### src/rtl/mips_cpu_bus_mem_if_if.sv
// Signal bundle between the load/store unit, the core request port and the data memory bus.
// The master modport is the load/store unit; the slave modport is the core plus memory environment.
interface mips_cpu_bus_mem_if_if;
  logic        req_valid;
  logic        req_ready;
  logic        req_write;
  logic [1:0]  req_size;
  logic        req_signed;
  logic [31:0] req_addr;
  logic [31:0] req_wdata;
  logic        resp_valid;
  logic [31:0] resp_rdata;
  logic        resp_misaligned;
  logic [31:0] address;
  logic        read;
  logic        write;
  logic [3:0]  byteenable;
  logic [31:0] writedata;
  logic        waitrequest;
  logic [31:0] readdata;

  modport master (
    input  req_valid, req_write, req_size, req_signed, req_addr, req_wdata,
    input  waitrequest, readdata,
    output req_ready, resp_valid, resp_rdata, resp_misaligned,
    output address, read, write, byteenable, writedata
  );

  modport slave (
    output req_valid, req_write, req_size, req_signed, req_addr, req_wdata,
    output waitrequest, readdata,
    input  req_ready, resp_valid, resp_rdata, resp_misaligned,
    input  address, read, write, byteenable, writedata
  );
endinterface

### src/rtl/mips_cpu_bus_mem_if.sv
// Single-outstanding load/store bus master: alignment check, lane steering, fixed-latency
// read capture and load-data extension.
module mips_cpu_bus_mem_if #(
  parameter int unsigned READ_LATENCY = 1
) (
  input logic                         clk,
  input logic                         reset_n,
  mips_cpu_bus_mem_if_if.master       bus
);

  typedef enum logic [1:0] {StIdle, StBus, StRwait, StResp} state_e;

  state_e      state_q, state_d;
  logic        read_q, read_d;
  logic        write_q, write_d;
  logic [31:0] address_q, address_d;
  logic [3:0]  be_q, be_d;
  logic [31:0] wd_q, wd_d;
  logic [1:0]  off_q, off_d;
  logic [1:0]  size_q, size_d;
  logic        signed_q, signed_d;
  logic [1:0]  cnt_q, cnt_d;
  logic        resp_valid_q, resp_valid_d;
  logic [31:0] resp_rdata_q, resp_rdata_d;
  logic        mis_q, mis_d;

  logic        req_misaligned;
  logic [3:0]  lane_be;
  logic [31:0] lane_wd;
  logic [31:0] rd_lane;
  logic [31:0] load_ext;

  // Request-side decode: size 2'b11 falls through to word handling.
  always_comb begin
    req_misaligned = 1'b0;
    lane_be        = 4'b1111;
    lane_wd        = bus.req_wdata;
    case (bus.req_size)
      2'b00: begin
        lane_be = 4'b0001 << bus.req_addr[1:0];
        lane_wd = {4{bus.req_wdata[7:0]}};
      end
      2'b01: begin
        req_misaligned = bus.req_addr[0];
        lane_be        = bus.req_addr[1] ? 4'b1100 : 4'b0011;
        lane_wd        = {2{bus.req_wdata[15:0]}};
      end
      default: begin
        req_misaligned = (bus.req_addr[1:0] != 2'b00);
      end
    endcase
  end

  // Load-side extraction uses the offset latched at request time.
  always_comb begin
    rd_lane  = bus.readdata >> {off_q, 3'b000};
    load_ext = bus.readdata;
    case (size_q)
      2'b00:   load_ext = {{24{signed_q & rd_lane[7]}}, rd_lane[7:0]};
      2'b01:   load_ext = {{16{signed_q & rd_lane[15]}}, rd_lane[15:0]};
      default: load_ext = bus.readdata;
    endcase
  end

  always_comb begin
    state_d      = state_q;
    read_d       = read_q;
    write_d      = write_q;
    address_d    = address_q;
    be_d         = be_q;
    wd_d         = wd_q;
    off_d        = off_q;
    size_d       = size_q;
    signed_d     = signed_q;
    cnt_d        = cnt_q;
    resp_rdata_d = resp_rdata_q;
    resp_valid_d = 1'b0;
    mis_d        = 1'b0;

    case (state_q)
      StIdle: begin
        if (bus.req_valid) begin
          if (req_misaligned) begin
            mis_d = 1'b1;
          end else begin
            state_d   = StBus;
            read_d    = ~bus.req_write;
            write_d   = bus.req_write;
            address_d = {bus.req_addr[31:2], 2'b00};
            be_d      = lane_be;
            wd_d      = lane_wd;
            off_d     = bus.req_addr[1:0];
            size_d    = bus.req_size;
            signed_d  = bus.req_signed;
          end
        end
      end
      StBus: begin
        if (!bus.waitrequest) begin
          read_d  = 1'b0;
          write_d = 1'b0;
          if (write_q) begin
            state_d      = StResp;
            resp_valid_d = 1'b1;
            resp_rdata_d = '0;
          end else begin
            state_d = StRwait;
            cnt_d   = 2'(READ_LATENCY - 1);
          end
        end
      end
      StRwait: begin
        if (cnt_q == 2'd0) begin
          state_d      = StResp;
          resp_valid_d = 1'b1;
          resp_rdata_d = load_ext;
        end else begin
          cnt_d = cnt_q - 2'd1;
        end
      end
      StResp: begin
        state_d = StIdle;
      end
      default: begin
        state_d = StIdle;
      end
    endcase
  end

  always_ff @(posedge clk or negedge reset_n) begin
    if (!reset_n) begin
      state_q      <= StIdle;
      read_q       <= 1'b0;
      write_q      <= 1'b0;
      address_q    <= '0;
      be_q         <= '0;
      wd_q         <= '0;
      off_q        <= '0;
      size_q       <= '0;
      signed_q     <= 1'b0;
      cnt_q        <= '0;
      resp_valid_q <= 1'b0;
      resp_rdata_q <= '0;
      mis_q        <= 1'b0;
    end else begin
      state_q      <= state_d;
      read_q       <= read_d;
      write_q      <= write_d;
      address_q    <= address_d;
      be_q         <= be_d;
      wd_q         <= wd_d;
      off_q        <= off_d;
      size_q       <= size_d;
      signed_q     <= signed_d;
      cnt_q        <= cnt_d;
      resp_valid_q <= resp_valid_d;
      resp_rdata_q <= resp_rdata_d;
      mis_q        <= mis_d;
    end
  end

  assign bus.req_ready       = (state_q == StIdle);
  assign bus.read            = read_q;
  assign bus.write           = write_q;
  assign bus.address         = address_q;
  assign bus.byteenable      = be_q;
  assign bus.writedata       = wd_q;
  assign bus.resp_valid      = resp_valid_q;
  assign bus.resp_rdata      = resp_rdata_q;
  assign bus.resp_misaligned = mis_q;

  a_rw_exclusive: assert property (@(posedge clk) disable iff (!reset_n) !(read_q && write_q));

  a_bus_hold: assert property (@(posedge clk) disable iff (!reset_n)
      (state_q == StBus && bus.waitrequest) |=>
      (state_q == StBus && $stable(address_q) && $stable(be_q) && $stable(wd_q) &&
       $stable(read_q) && $stable(write_q)));

endmodule

### src/flat_wrapper.sv
// flat-port wrapper written by rule: the top's interface ports become plain ports
module mips_cpu_bus_mem_if_flat 
#(
  parameter int unsigned READ_LATENCY = 1
)
  (clk, reset_n, bus_req_valid, bus_req_write, bus_req_size, bus_req_signed, bus_req_addr, bus_req_wdata, bus_waitrequest, bus_readdata, bus_req_ready, bus_resp_valid, bus_resp_rdata, bus_resp_misaligned, bus_address, bus_read, bus_write, bus_byteenable, bus_writedata);
  mips_cpu_bus_mem_if_if bus_i ();
  input logic clk;
  input logic reset_n;
  input wire logic [$bits(bus_i.req_valid)-1:0] bus_req_valid;
  input wire logic [$bits(bus_i.req_write)-1:0] bus_req_write;
  input wire logic [$bits(bus_i.req_size)-1:0] bus_req_size;
  input wire logic [$bits(bus_i.req_signed)-1:0] bus_req_signed;
  input wire logic [$bits(bus_i.req_addr)-1:0] bus_req_addr;
  input wire logic [$bits(bus_i.req_wdata)-1:0] bus_req_wdata;
  input wire logic [$bits(bus_i.waitrequest)-1:0] bus_waitrequest;
  input wire logic [$bits(bus_i.readdata)-1:0] bus_readdata;
  output wire logic [$bits(bus_i.req_ready)-1:0] bus_req_ready;
  output wire logic [$bits(bus_i.resp_valid)-1:0] bus_resp_valid;
  output wire logic [$bits(bus_i.resp_rdata)-1:0] bus_resp_rdata;
  output wire logic [$bits(bus_i.resp_misaligned)-1:0] bus_resp_misaligned;
  output wire logic [$bits(bus_i.address)-1:0] bus_address;
  output wire logic [$bits(bus_i.read)-1:0] bus_read;
  output wire logic [$bits(bus_i.write)-1:0] bus_write;
  output wire logic [$bits(bus_i.byteenable)-1:0] bus_byteenable;
  output wire logic [$bits(bus_i.writedata)-1:0] bus_writedata;
  assign bus_i.req_valid = bus_req_valid;
  assign bus_i.req_write = bus_req_write;
  assign bus_i.req_size = bus_req_size;
  assign bus_i.req_signed = bus_req_signed;
  assign bus_i.req_addr = bus_req_addr;
  assign bus_i.req_wdata = bus_req_wdata;
  assign bus_i.waitrequest = bus_waitrequest;
  assign bus_i.readdata = bus_readdata;
  assign bus_req_ready = bus_i.req_ready;
  assign bus_resp_valid = bus_i.resp_valid;
  assign bus_resp_rdata = bus_i.resp_rdata;
  assign bus_resp_misaligned = bus_i.resp_misaligned;
  assign bus_address = bus_i.address;
  assign bus_read = bus_i.read;
  assign bus_write = bus_i.write;
  assign bus_byteenable = bus_i.byteenable;
  assign bus_writedata = bus_i.writedata;
  mips_cpu_bus_mem_if #(.READ_LATENCY(READ_LATENCY)) u_core (.clk(clk), .reset_n(reset_n), .bus(bus_i));
endmodule
### config.mk
export PLATFORM = ihp-sg13g2
export DESIGN_NAME = mips_cpu_bus_mem_if_flat
export DESIGN_NICKNAME = d
export VERILOG_FILES = /design/src/rtl/mips_cpu_bus_mem_if_if.sv /design/src/rtl/mips_cpu_bus_mem_if.sv /design/src/flat_wrapper.sv
export SDC_FILE = /design/constraint.sdc
export NUM_CORES = 1
export LEC_CHECK = 0
export ABC_AREA = 0
export BUFFER_PORTS_ARGS = -buffer_cell sg13g2_buf_2
export CORE_MARGIN = 22
export CORE_UTILIZATION = 45
export DETAILED_ROUTE_END_ITERATION = 12
export GPL_ROUTABILITY_DRIVEN = 0
export PLACE_DENSITY = 0.82
export SLEW_MARGIN = 10
export SYNTH_ARGS = -nofsm -noshare
export SYNTH_HDL_FRONTEND = slang
export SYNTH_SLANG_ARGS = --single-unit
### constraint.sdc
create_clock -name clk -period 1.4 [get_ports clk]
set_input_delay 0.21 -clock clk [delete_from_list [all_inputs] [get_ports clk]]
set_output_delay 0.21 -clock clk [all_outputs]
set_load 0.01 [all_outputs]
==> impl_metrics.toml, run 1 <==
[routing]
wl_per_cell_um = 32.74
vias = 4603
initialDrtViolationCount = 278
drcViolationCount = 0
drtPass1Iterations = 4
ant_nets = 0
drt-total-wl_um = 24230
via_per_inst = 6.220

[critical_path]
crit_top_cell = "buf_1"
startpoint_type = "flop"
r2r_slack_ps = 150
cp-end-kind = "flop"
cp_cell_sequence = "nor2_2 > nand4_1 > buf_2 > buf_1 > buf_1 > o21ai_1"
slowest_stage = "dfrbpq_1"
worstSetupPathType = "reg2reg"
crit_fanout = 8
crit_required_ps = 1560
max_stage_delay_ps = 240
cp.arrival_ps = 1410

[grt]
antenna_found_initial = 0
overflow = 0
grt_usage_pct = 8.467
grt_max_degree = 17
grt_pass1_wl_um = 35220
grt_pass1_vias = 4777

[timing]
max_freq_mhz = 799.1
drv_fanout = 1
hold_viol_final = 0
tightest_slew_ps = 401.0
period_share_pct = 89.39
period_needed_ps = 1251
fin_skew_ps = 4.396
drv_slew = 0
slew-limit-headroom_pct = 84.01
rsz0062_at_grt = "no"
setup_viol = 0
tns_ps = 0

[pwr]
p_per_area_nw_per_um2 = 1071
seqPwrFrac_pct = 51.6
p_switching_uw = 3376
switching_share_pct = 25.35
ir_drop_v = 0.006830
pwr-share-clk_pct = 19.4
power.internal_uw = 9940
p_leak_uw = 0.6940
pwr-share-comb_pct = 29.0

[cells_and_area]
num_antenna_cells = 0
post-route-util_pct = 56.53
postLayoutCellArea_um2 = 12440
drive_above_1_share_pct = 32.16
nNetsFinal = 845
syn2layout_area_growth_pct = 23.82

[min_path]
holdCritPathClass = "in2reg"

[outcome]
status = "complete, but fails checks"
violations = "max-fanout violations"

[yosys]
ys_ff_latch = 111
syn_area_per_cell_um2 = 20.59
synth_cell_types = 30
yosysWarningCount = 1
syn_area_um2 = 10050
synth_ff_type = "dfrbpq_1"
synthCells = 488
synth_seq_area_share_pct = 54.13

[clock_tree]
hold_buffers = 0
postCtsResizedCells = 0
cts_made_buffers = 17
cts_buffer_depth = 2
h-tree-depth = 4
tritoncts = "built"
cts_setup_buffers = 0
ctsRootBufferMaster = "buf_8"
clk_latency_ps = 290
cts_sinks = 111
clk_pin_slew_ps = 30

[floorplanning]
die_w_um = 193.4
dieArea_um2 = 37410
coreArea_um2 = 22010
num_tap_cells = 0
start_util_pct = 45.65
dieHeight_um = 193.4
io_pins = 209
num_rows = 39

[place]
dp_hpwl_um = 20300
numPortBuffers = 206
place_area_um2 = 11680

[job]
maxCapViolCount = 0
## sequential cells by signal (all words and copies together), names as in the netlist, 2 cells and up
name                   cells
u_core.state_q             2
u_core.size_q              2
u_core.cnt_q               2
u_core.bus.byteenable      4
u_core.bus.writedata      32
u_core.bus.resp_rdata     32
u_core.off_q               2
u_core.bus.address        30
## through the flow
step	setup WS, ps	hold slack (ps)	power (uW)	std cells
after floorplan	382.2	274.2	9210	489
after global placement	153.2	274.0	10610	722
after detailed placement	107.2	278.0	10780	722
after CTS	149.0	50.68	13400	740
after global routing	70.47	37.61	13910	740
final	148.6	62.79	13320	740
## worst paths after layout
path,end,depth (start not counted),startpoint
setup / recovery,u_core.bus.writedata[23],6,u_core.state_q[0]
hold / removal,u_core.bus.read,2,bus_req_write
setup reg to reg,u_core.bus.writedata[23],6,u_core.state_q[0]
hold reg to reg,u_core.bus.writedata[20],2,u_core.bus.writedata[20]
max in group asynchronous,u_core.bus.address[31],3,reset_n
min in group asynchronous,u_core.bus.byteenable[3],2,reset_n
## worst max-delay path: cells and delay by family, from the launching register on
family                 cells  cell delay (ps)
buffers and inverters      3              410
AND/OR/NAND/NOR            2              350
flip-flops                 1              240
AO/OA/AOI/OAI              1              120
## layout by cell type, fill, tap and decap left out, types with 2 or more instances in the layout
master    instances
and2_1            2
a21oi_1          26
nor3_1            3
nor2_1            7
buf_1            65
a221oi_1          2
nor2_2            3
buf_2           212
nand2_1          44
o21ai_1          52
nor2b_2           2
a21o_1            8
mux2_1           83
nand4_1           3
nand3_1          16
dfrbpq_1        111
nor2b_1          26
tielo             2
inv_1             9
a22oi_1          39
buf_16           16
## cell usage after synthesis, drive strengths merged (8+ instances only)
| cell type | instances | area, um2 |
|---|---|---|
| mux2 | 83 | 1506 |
| dfrbpq | 111 | 5438 |
| a21o | 8 | 101.6 |
| nand2 | 44 | 319.3 |
| a21oi | 26 | 235.9 |
| inv | 8 | 43.55 |
| nor2b | 28 | 261.3 |
| nor2 | 10 | 83.46 |
| a22oi | 39 | 423.1 |
| nand3 | 16 | 145.2 |
| buf | 45 | 778.4 |
| o21ai | 52 | 471.7 |
## cell families after synthesis
logic type             Yosys count  synth area share [%]
buffers and inverters           53                 8.183
other                            1               0.07225
flip-flops                     111                 54.13
AND/OR/NAND/NOR                112                 9.682
multiplexers                    84                 15.37
AO/OA/AOI/OAI                  127                 12.56
## power by group through the flow
stage	Combinational, uW	Sequential (uW)	Clock (uW)
2_1_floorplan	2250	6960	0
3_3_place_gp	3740	6870	0
3_5_place_dp	3870	6910	0
4_1_cts	3890	6890	2630
5_1_grt	4180	6990	2730
6_report	3860	6880	2580
## metal layers
metal / GRT usage [%] / vias to the layer above / wire, um
Metal3: 13.98 / 128 / 11350
Metal5: 0 / - / 16
Metal4: 0.08521 / 4 / 703
Metal1: - / 2326 / -
Metal2: 20.55 / 2145 / 12160
## final cells by class
type                            count  area [um2]
Fill cell                        1148        9567
Sequential cell                   111        5438
Multi-Input combinational cell    323        3779
Timing Repair Buffer              278        2410
Clock buffer                       17       749.3
Inverter                            8       43.55
Tie cell                            2       14.52
Clock inverter                      1       5.443
Note: power is estimated with default switching activity, not from simulation.
==> run 2: changes to the inputs <==
--- a/config.mk
+++ b/config.mk
@@ -8,10 +8,10 @@
 export ABC_AREA = 0
 export BUFFER_PORTS_ARGS = -buffer_cell sg13g2_buf_2
 export CORE_MARGIN = 22
-export CORE_UTILIZATION = 45
+export CORE_UTILIZATION = 39
 export DETAILED_ROUTE_END_ITERATION = 12
 export GPL_ROUTABILITY_DRIVEN = 0
-export PLACE_DENSITY = 0.82
+export PLACE_DENSITY = 0.74
 export SLEW_MARGIN = 10
 export SYNTH_ARGS = -nofsm -noshare
 export SYNTH_HDL_FRONTEND = slang
==> run 2 against run 1 <==
Compared with the run above:
- clock power hardly changed
- utilization down 7.4 points
- the flow still finishes with violations (max-fanout violations)
- worst hold slack improved by 9.8 ps
- die area up 12%
- critical path depth did not move
- clock skew shrank 2.3 ps
- design area up 0.51%
- sequential share of layout area down 0.22 points
- first-iteration DRC count fell by 56%
- worst setup slack got worse by 26 ps
- clock-buffer cell count unchanged
- fmax is 2.1% lower
==> impl_metrics.toml, run 2 (synthesis results as in run 1) <==
[outcome]
status = "complete, but fails checks"
violations = "max-fanout violations"

[critical_path]
r2r_slack_ps = 120
max_stage_delay_ps = 250
reg2reg_to = "u_core.bus.resp_rdata[6]"
crit_required_ps = 1570
crit_fanout = 8
cp-end-kind = "flop"
worstSetupPathType = "reg2reg"
startpoint_type = "flop"
slowest_stage = "dfrbpq_1"
cp.arrival_ps = 1450
rr_worst_depth = 6
cp_cell_sequence = "buf_1 > buf_1 > mux2_1 > mux2_1 > a22oi_1 > nand2_1"
r2r-start = "u_core.off_q[0]"

[timing]
period_needed_ps = 1278
rsz0062_at_grt = "no"
period_share_pct = 91.26
slew-limit-headroom_pct = 84.20
hold_viol_final = 0
max_freq_mhz = 782.7
drv_fanout = 1
setup_viol = 0
tns_ps = 0
tightest_slew_ps = 396.1
fin_skew_ps = 2.136
drv_slew = 0

[floorplanning]
io_pins = 209
die_w_um = 204.5
start_util_pct = 39.47
dieArea_um2 = 41820
num_rows = 42
num_tap_cells = 0
coreArea_um2 = 25450
dieHeight_um = 204.5

[clock_tree]
h-tree-depth = 4
clk_pin_slew_ps = 30
postCtsResizedCells = 0
tritoncts = "built"
cts_made_buffers = 17
cts_setup_buffers = 0
cts_sinks = 111
hold_buffers = 0
ctsRootBufferMaster = "buf_8"
clk_latency_ps = 300
cts_buffer_depth = 2

[routing]
drcViolationCount = 0
wl_per_cell_um = 32.36
ant_nets = 0
drtPass1Iterations = 4
via_per_inst = 5.954
drt-total-wl_um = 23920
vias = 4400
initialDrtViolationCount = 123

[min_path]
hp-start = "bus_readdata[0]"
holdCritPathClass = "in2reg"
min_to = "u_core.bus.resp_rdata[0]"
hold_depth = 3

[grt]
overflow = 0
grt_max_degree = 17
grt_pass1_vias = 4804
grt_pass1_wl_um = 34620
antenna_found_initial = 0
grt_usage_pct = 7.496

[cells_and_area]
syn2layout_area_growth_pct = 24.45
mostFrequentLayoutCells = "216 x buf_2, 111 x dfrbpq_1, 83 x mux2_1"
drive_above_1_share_pct = 33.42
nNetsFinal = 844
num_antenna_cells = 0
layout_commonest_cell = "buf_2"
postLayoutCellArea_um2 = 12500

[pwr]
p_per_area_nw_per_um2 = 1063
power_uw = 13290
ir_drop_v = 0.008774
p_leak_uw = 0.8967

[place]
numPortBuffers = 206
dp_hpwl_um = 19870
place_area_um2 = 11750

[job]
maxCapViolCount = 0
## run 2: cell types whose count changed in the layout (fill, tap and decap cells not counted)
| cell | change |
|---|---|
| buf_1 | -10 |
| buf_2 | +4 |
| buf_8 | +3 |
| buf_4 | +2 |
## run 2: per-layer routing
layer	GRT usage (%)	routed length [um]	vias to the layer above
Metal5	0.1504	156	-
Metal4	0.09573	344	12
Metal2	16.82	11720	1974
Metal1	-	-	2326
Metal3	13.24	11700	88
## run 2: worst max path at each step
stage | start | to | slack, ps | cells past startpoint
CTS | u_core.off_q[0] | u_core.bus.resp_rdata[6] | 140 | 6
global placement | bus_req_addr[0] | u_core.bus.writedata[7] | 140 | 7
detailed placement | bus_req_addr[0] | u_core.bus.writedata[30] | 100 | 7
global route | u_core.off_q[0] | u_core.bus.resp_rdata[1] | 40 | 6
finish | u_core.off_q[0] | u_core.bus.resp_rdata[6] | 120 | 6
floorplan | bus_req_addr[0] | u_core.size_q[1] | 380 | 7
## run 2: power breakdown
part | switching, uW | total [uW] | internal [uW]
clock | 861 | 2570 | 1710
combinational | 1890 | 3890 | 2000
sequential | 553 | 6830 | 6280
## run 2: worst max-delay path: cells and delay by family (launching register included)
kind                   cells  cell delay [ps]
AOI/OAI and AO/OA          1               80
buffers and inverters      2              400
DFF                        1              250
muxes                      2              340
and+or+nand+nor            1               80
## run 2: layout make-up
cell class	instances	area [um2]
tie cells	2	14.52
multi-input cells	323	3779
flip-flops and latches	111	5438
fillers	1465	12950
repair buffers	277	2473
clock inverters	1	5.443
inverters	8	43.55
clock buffers	17	749.3
## run 2: per-stage QoR
step	util [%]	hold WS, ps	worst slack [ps]	cells
finish	49.12	72.61	122.4	739
global placement	46.16	275.7	142.6	721
floorplan	-	274.2	382.2	489
detailed placement	46.16	281.1	98.84	721
global route	49.12	53.51	40.97	739
CTS	49.12	55.13	139.0	739
==> run 3: changes to the inputs <==
--- a/config.mk
+++ b/config.mk
@@ -11,7 +11,7 @@
 export CORE_UTILIZATION = 39
 export DETAILED_ROUTE_END_ITERATION = 12
 export GPL_ROUTABILITY_DRIVEN = 0
-export PLACE_DENSITY = 0.74
+export PLACE_DENSITY = 0.76
 export SLEW_MARGIN = 10
 export SYNTH_ARGS = -nofsm -noshare
 export SYNTH_HDL_FRONTEND = slang
==> constraint.sdc (replaced) <==
create_clock -name clk -period 1 [get_ports clk]
set_input_delay 0.15 -clock clk [delete_from_list [all_inputs] [get_ports clk]]
set_output_delay 0.15 -clock clk [all_outputs]
set_load 0.01 [all_outputs]
==> run 3 against run 2 <==
Compared with the run above:
- utilization increased by 4.9 points
- critical path type unchanged
- highest routed layer is now Metal4
- cell count increased by 7.7%
- non-clock buffer count increased by 57
- fmax grew 23%
- clock skew rose by 14 ps
- the flow finishes with violations (max-fanout violations, negative setup slack)
- first-iteration DRC count rose by 85%
==> impl_metrics.toml, run 3 (synthesis results as in run 1) <==
[critical_path]
worstSetupPathType = "reg2reg"
r2r-start = "u_core.state_q[1]"
r2r_slack_ps = -40
cp.arrival_ps = 1220
startpoint_type = "flop"
crit_required_ps = 1180
cp-end-kind = "flop"
crit_fanout = 8
reg2reg_to = "u_core.bus.writedata[27]"
rr_worst_depth = 7

[min_path]
holdCritPathClass = "in2reg"
hold_depth = 3
hp-start = "bus_readdata[2]"
min_to = "u_core.bus.resp_rdata[2]"

[cells_and_area]
num_antenna_cells = 0
post-route-util_pct = 53.99
nNetsFinal = 901
drive_above_1_share_pct = 39.45
layout_commonest_cell = "buf_2"
nFillCells = 1359
mostFrequentLayoutCells = "230 x buf_2, 107 x dfrbpq_1, 83 x mux2_1"
syn2layout_area_growth_pct = 36.79

[grt]
grt_pass1_wl_um = 35680
antenna_found_initial = 0
grt_pass1_vias = 4973
grt_usage_pct = 7.689
overflow = 0
grt_max_degree = 17

[timing]
rsz0062_at_grt = "yes"
max_freq_mhz = 960.8
fin_skew_ps = 16.12
drv_slew = 0
drv_fanout = 1
hold_viol_final = 0
period_share_pct = 104.1
slew-limit-headroom_pct = 92.87
tightest_slew_ps = 178.8
period_needed_ps = 1041
setup_viol = 25
fin_ws_ps = -40.79

[floorplanning]
dieArea_um2 = 41820
dieHeight_um = 204.5
die_w_um = 204.5
num_rows = 42
io_pins = 209
num_tap_cells = 0
coreArea_um2 = 25450
start_util_pct = 39.47

[clock_tree]
cts_buffer_depth = 2
h-tree-depth = 4
ctsRootBufferMaster = "buf_8"
cts_sinks = 111
tritoncts = "built"
clk_latency_ps = 310
cts_made_buffers = 17
clk_pin_slew_ps = 30

[pwr]
switching_share_pct = 24.79
pwr-share-clk_pct = 18.3
p_switching_uw = 4868
p_per_area_nw_per_um2 = 1429
ir_drop_v = 0.01707
power.internal_uw = 14770
seqPwrFrac_pct = 48.8
pwr-share-comb_pct = 32.8
p_leak_uw = 0.8560

[place]
numPortBuffers = 206
dp_hpwl_um = 20600
pre_cts_ws_ps = -132.0

[job]
maxCapViolCount = 0

[routing]
wl_metal3_um = 11700
drt-total-wl_um = 24810
initialDrtViolationCount = 228
ant_nets = 0
drtPass1Iterations = 4
via_per_inst = 5.754
wirelength_metal2_um = 12940
metal4_wirelength_um = 170
drcViolationCount = 0
vias = 4580
wl_per_cell_um = 31.17

[outcome]
status = "complete, but fails checks"
violations = "max-fanout violations, negative setup slack"
## run 3: timing repair
item / CTS / global route
pin swaps: 8 / 31
gates resized for setup: 22 / 50
hold endpoints to repair: 2 / 0
hold buffers: 2 / 0
setup buffers: 10 / 9
endpoints found under the setup margin: 76 / 102
## run 3: through the flow
stage / instances / TNS [ps] / instance area (um2) / power (uW) / hold slack (ps)
final: 796 / -491.3 / 13740 / 19630 / 25.79
after global routing: 796 / -5067 / 13740 / 20500 / 5.010
after CTS: 792 / -115.2 / 13280 / 19350 / 2.079
after detailed placement: 762 / -7606 / 12310 / 15510 / 276.5
after global placement: 762 / -5485 / 12310 / 15350 / 273.0
after floorplan: 489 / 0 / 10050 / 12890 / 231.1
## run 3: layout make-up
cell class | count | area [um2] | area share [%]
flip-flops and latches | 111 | 5445 | 39.62
multi-input cells | 323 | 3819 | 27.79
repair buffers | 334 | 3665 | 26.67
clock buffers | 17 | 749.3 | 5.453
inverters | 8 | 43.55 | 0.3169
tie cells | 2 | 14.52 | 0.1056
clock inverters | 1 | 5.443 | 0.03961
## run 3: layer usage
layer	vias to the layer above	track usage (%)	share of wire, %
Metal1	2442	-	-
Metal2	2098	17.97	52
Metal3	40	13.25	47
Metal4	0	0	0.69
Metal5	-	0	0
## run 3: worst max path at each step
stage                            startpoint  depth (start not counted)  slack [ps]                        end
after floorplan           u_core.state_q[0]                          7          10           u_core.size_q[1]
after global placement      bus_req_addr[0]                          7        -110   u_core.bus.byteenable[1]
after detailed placement    bus_req_addr[0]                          7        -130   u_core.bus.byteenable[1]
after CTS                 u_core.state_q[0]                          7         -20  u_core.bus.resp_rdata[16]
after global routing      u_core.state_q[0]                          7        -110   u_core.bus.writedata[27]
final                     u_core.state_q[1]                          7         -40   u_core.bus.writedata[27]
## run 3: worst max-delay path: stages (launching register included)
cell and delay (ps):
dfrbpq_2 200, nor2_2 70, nand4_1 150, buf_2 130, buf_8 100, buf_8 80, buf_16 70, mux2_1 120
## run 3: power by group through the flow
stage / Clock [uW] / Combinational [uW] / Sequential, uW
global placement: 0 / 5770 / 9570
detailed placement: 0 / 5920 / 9590
CTS: 3680 / 6080 / 9590
global route: 3820 / 6920 / 9760
finish: 3600 / 6450 / 9590
floorplan: 0 / 3150 / 9740
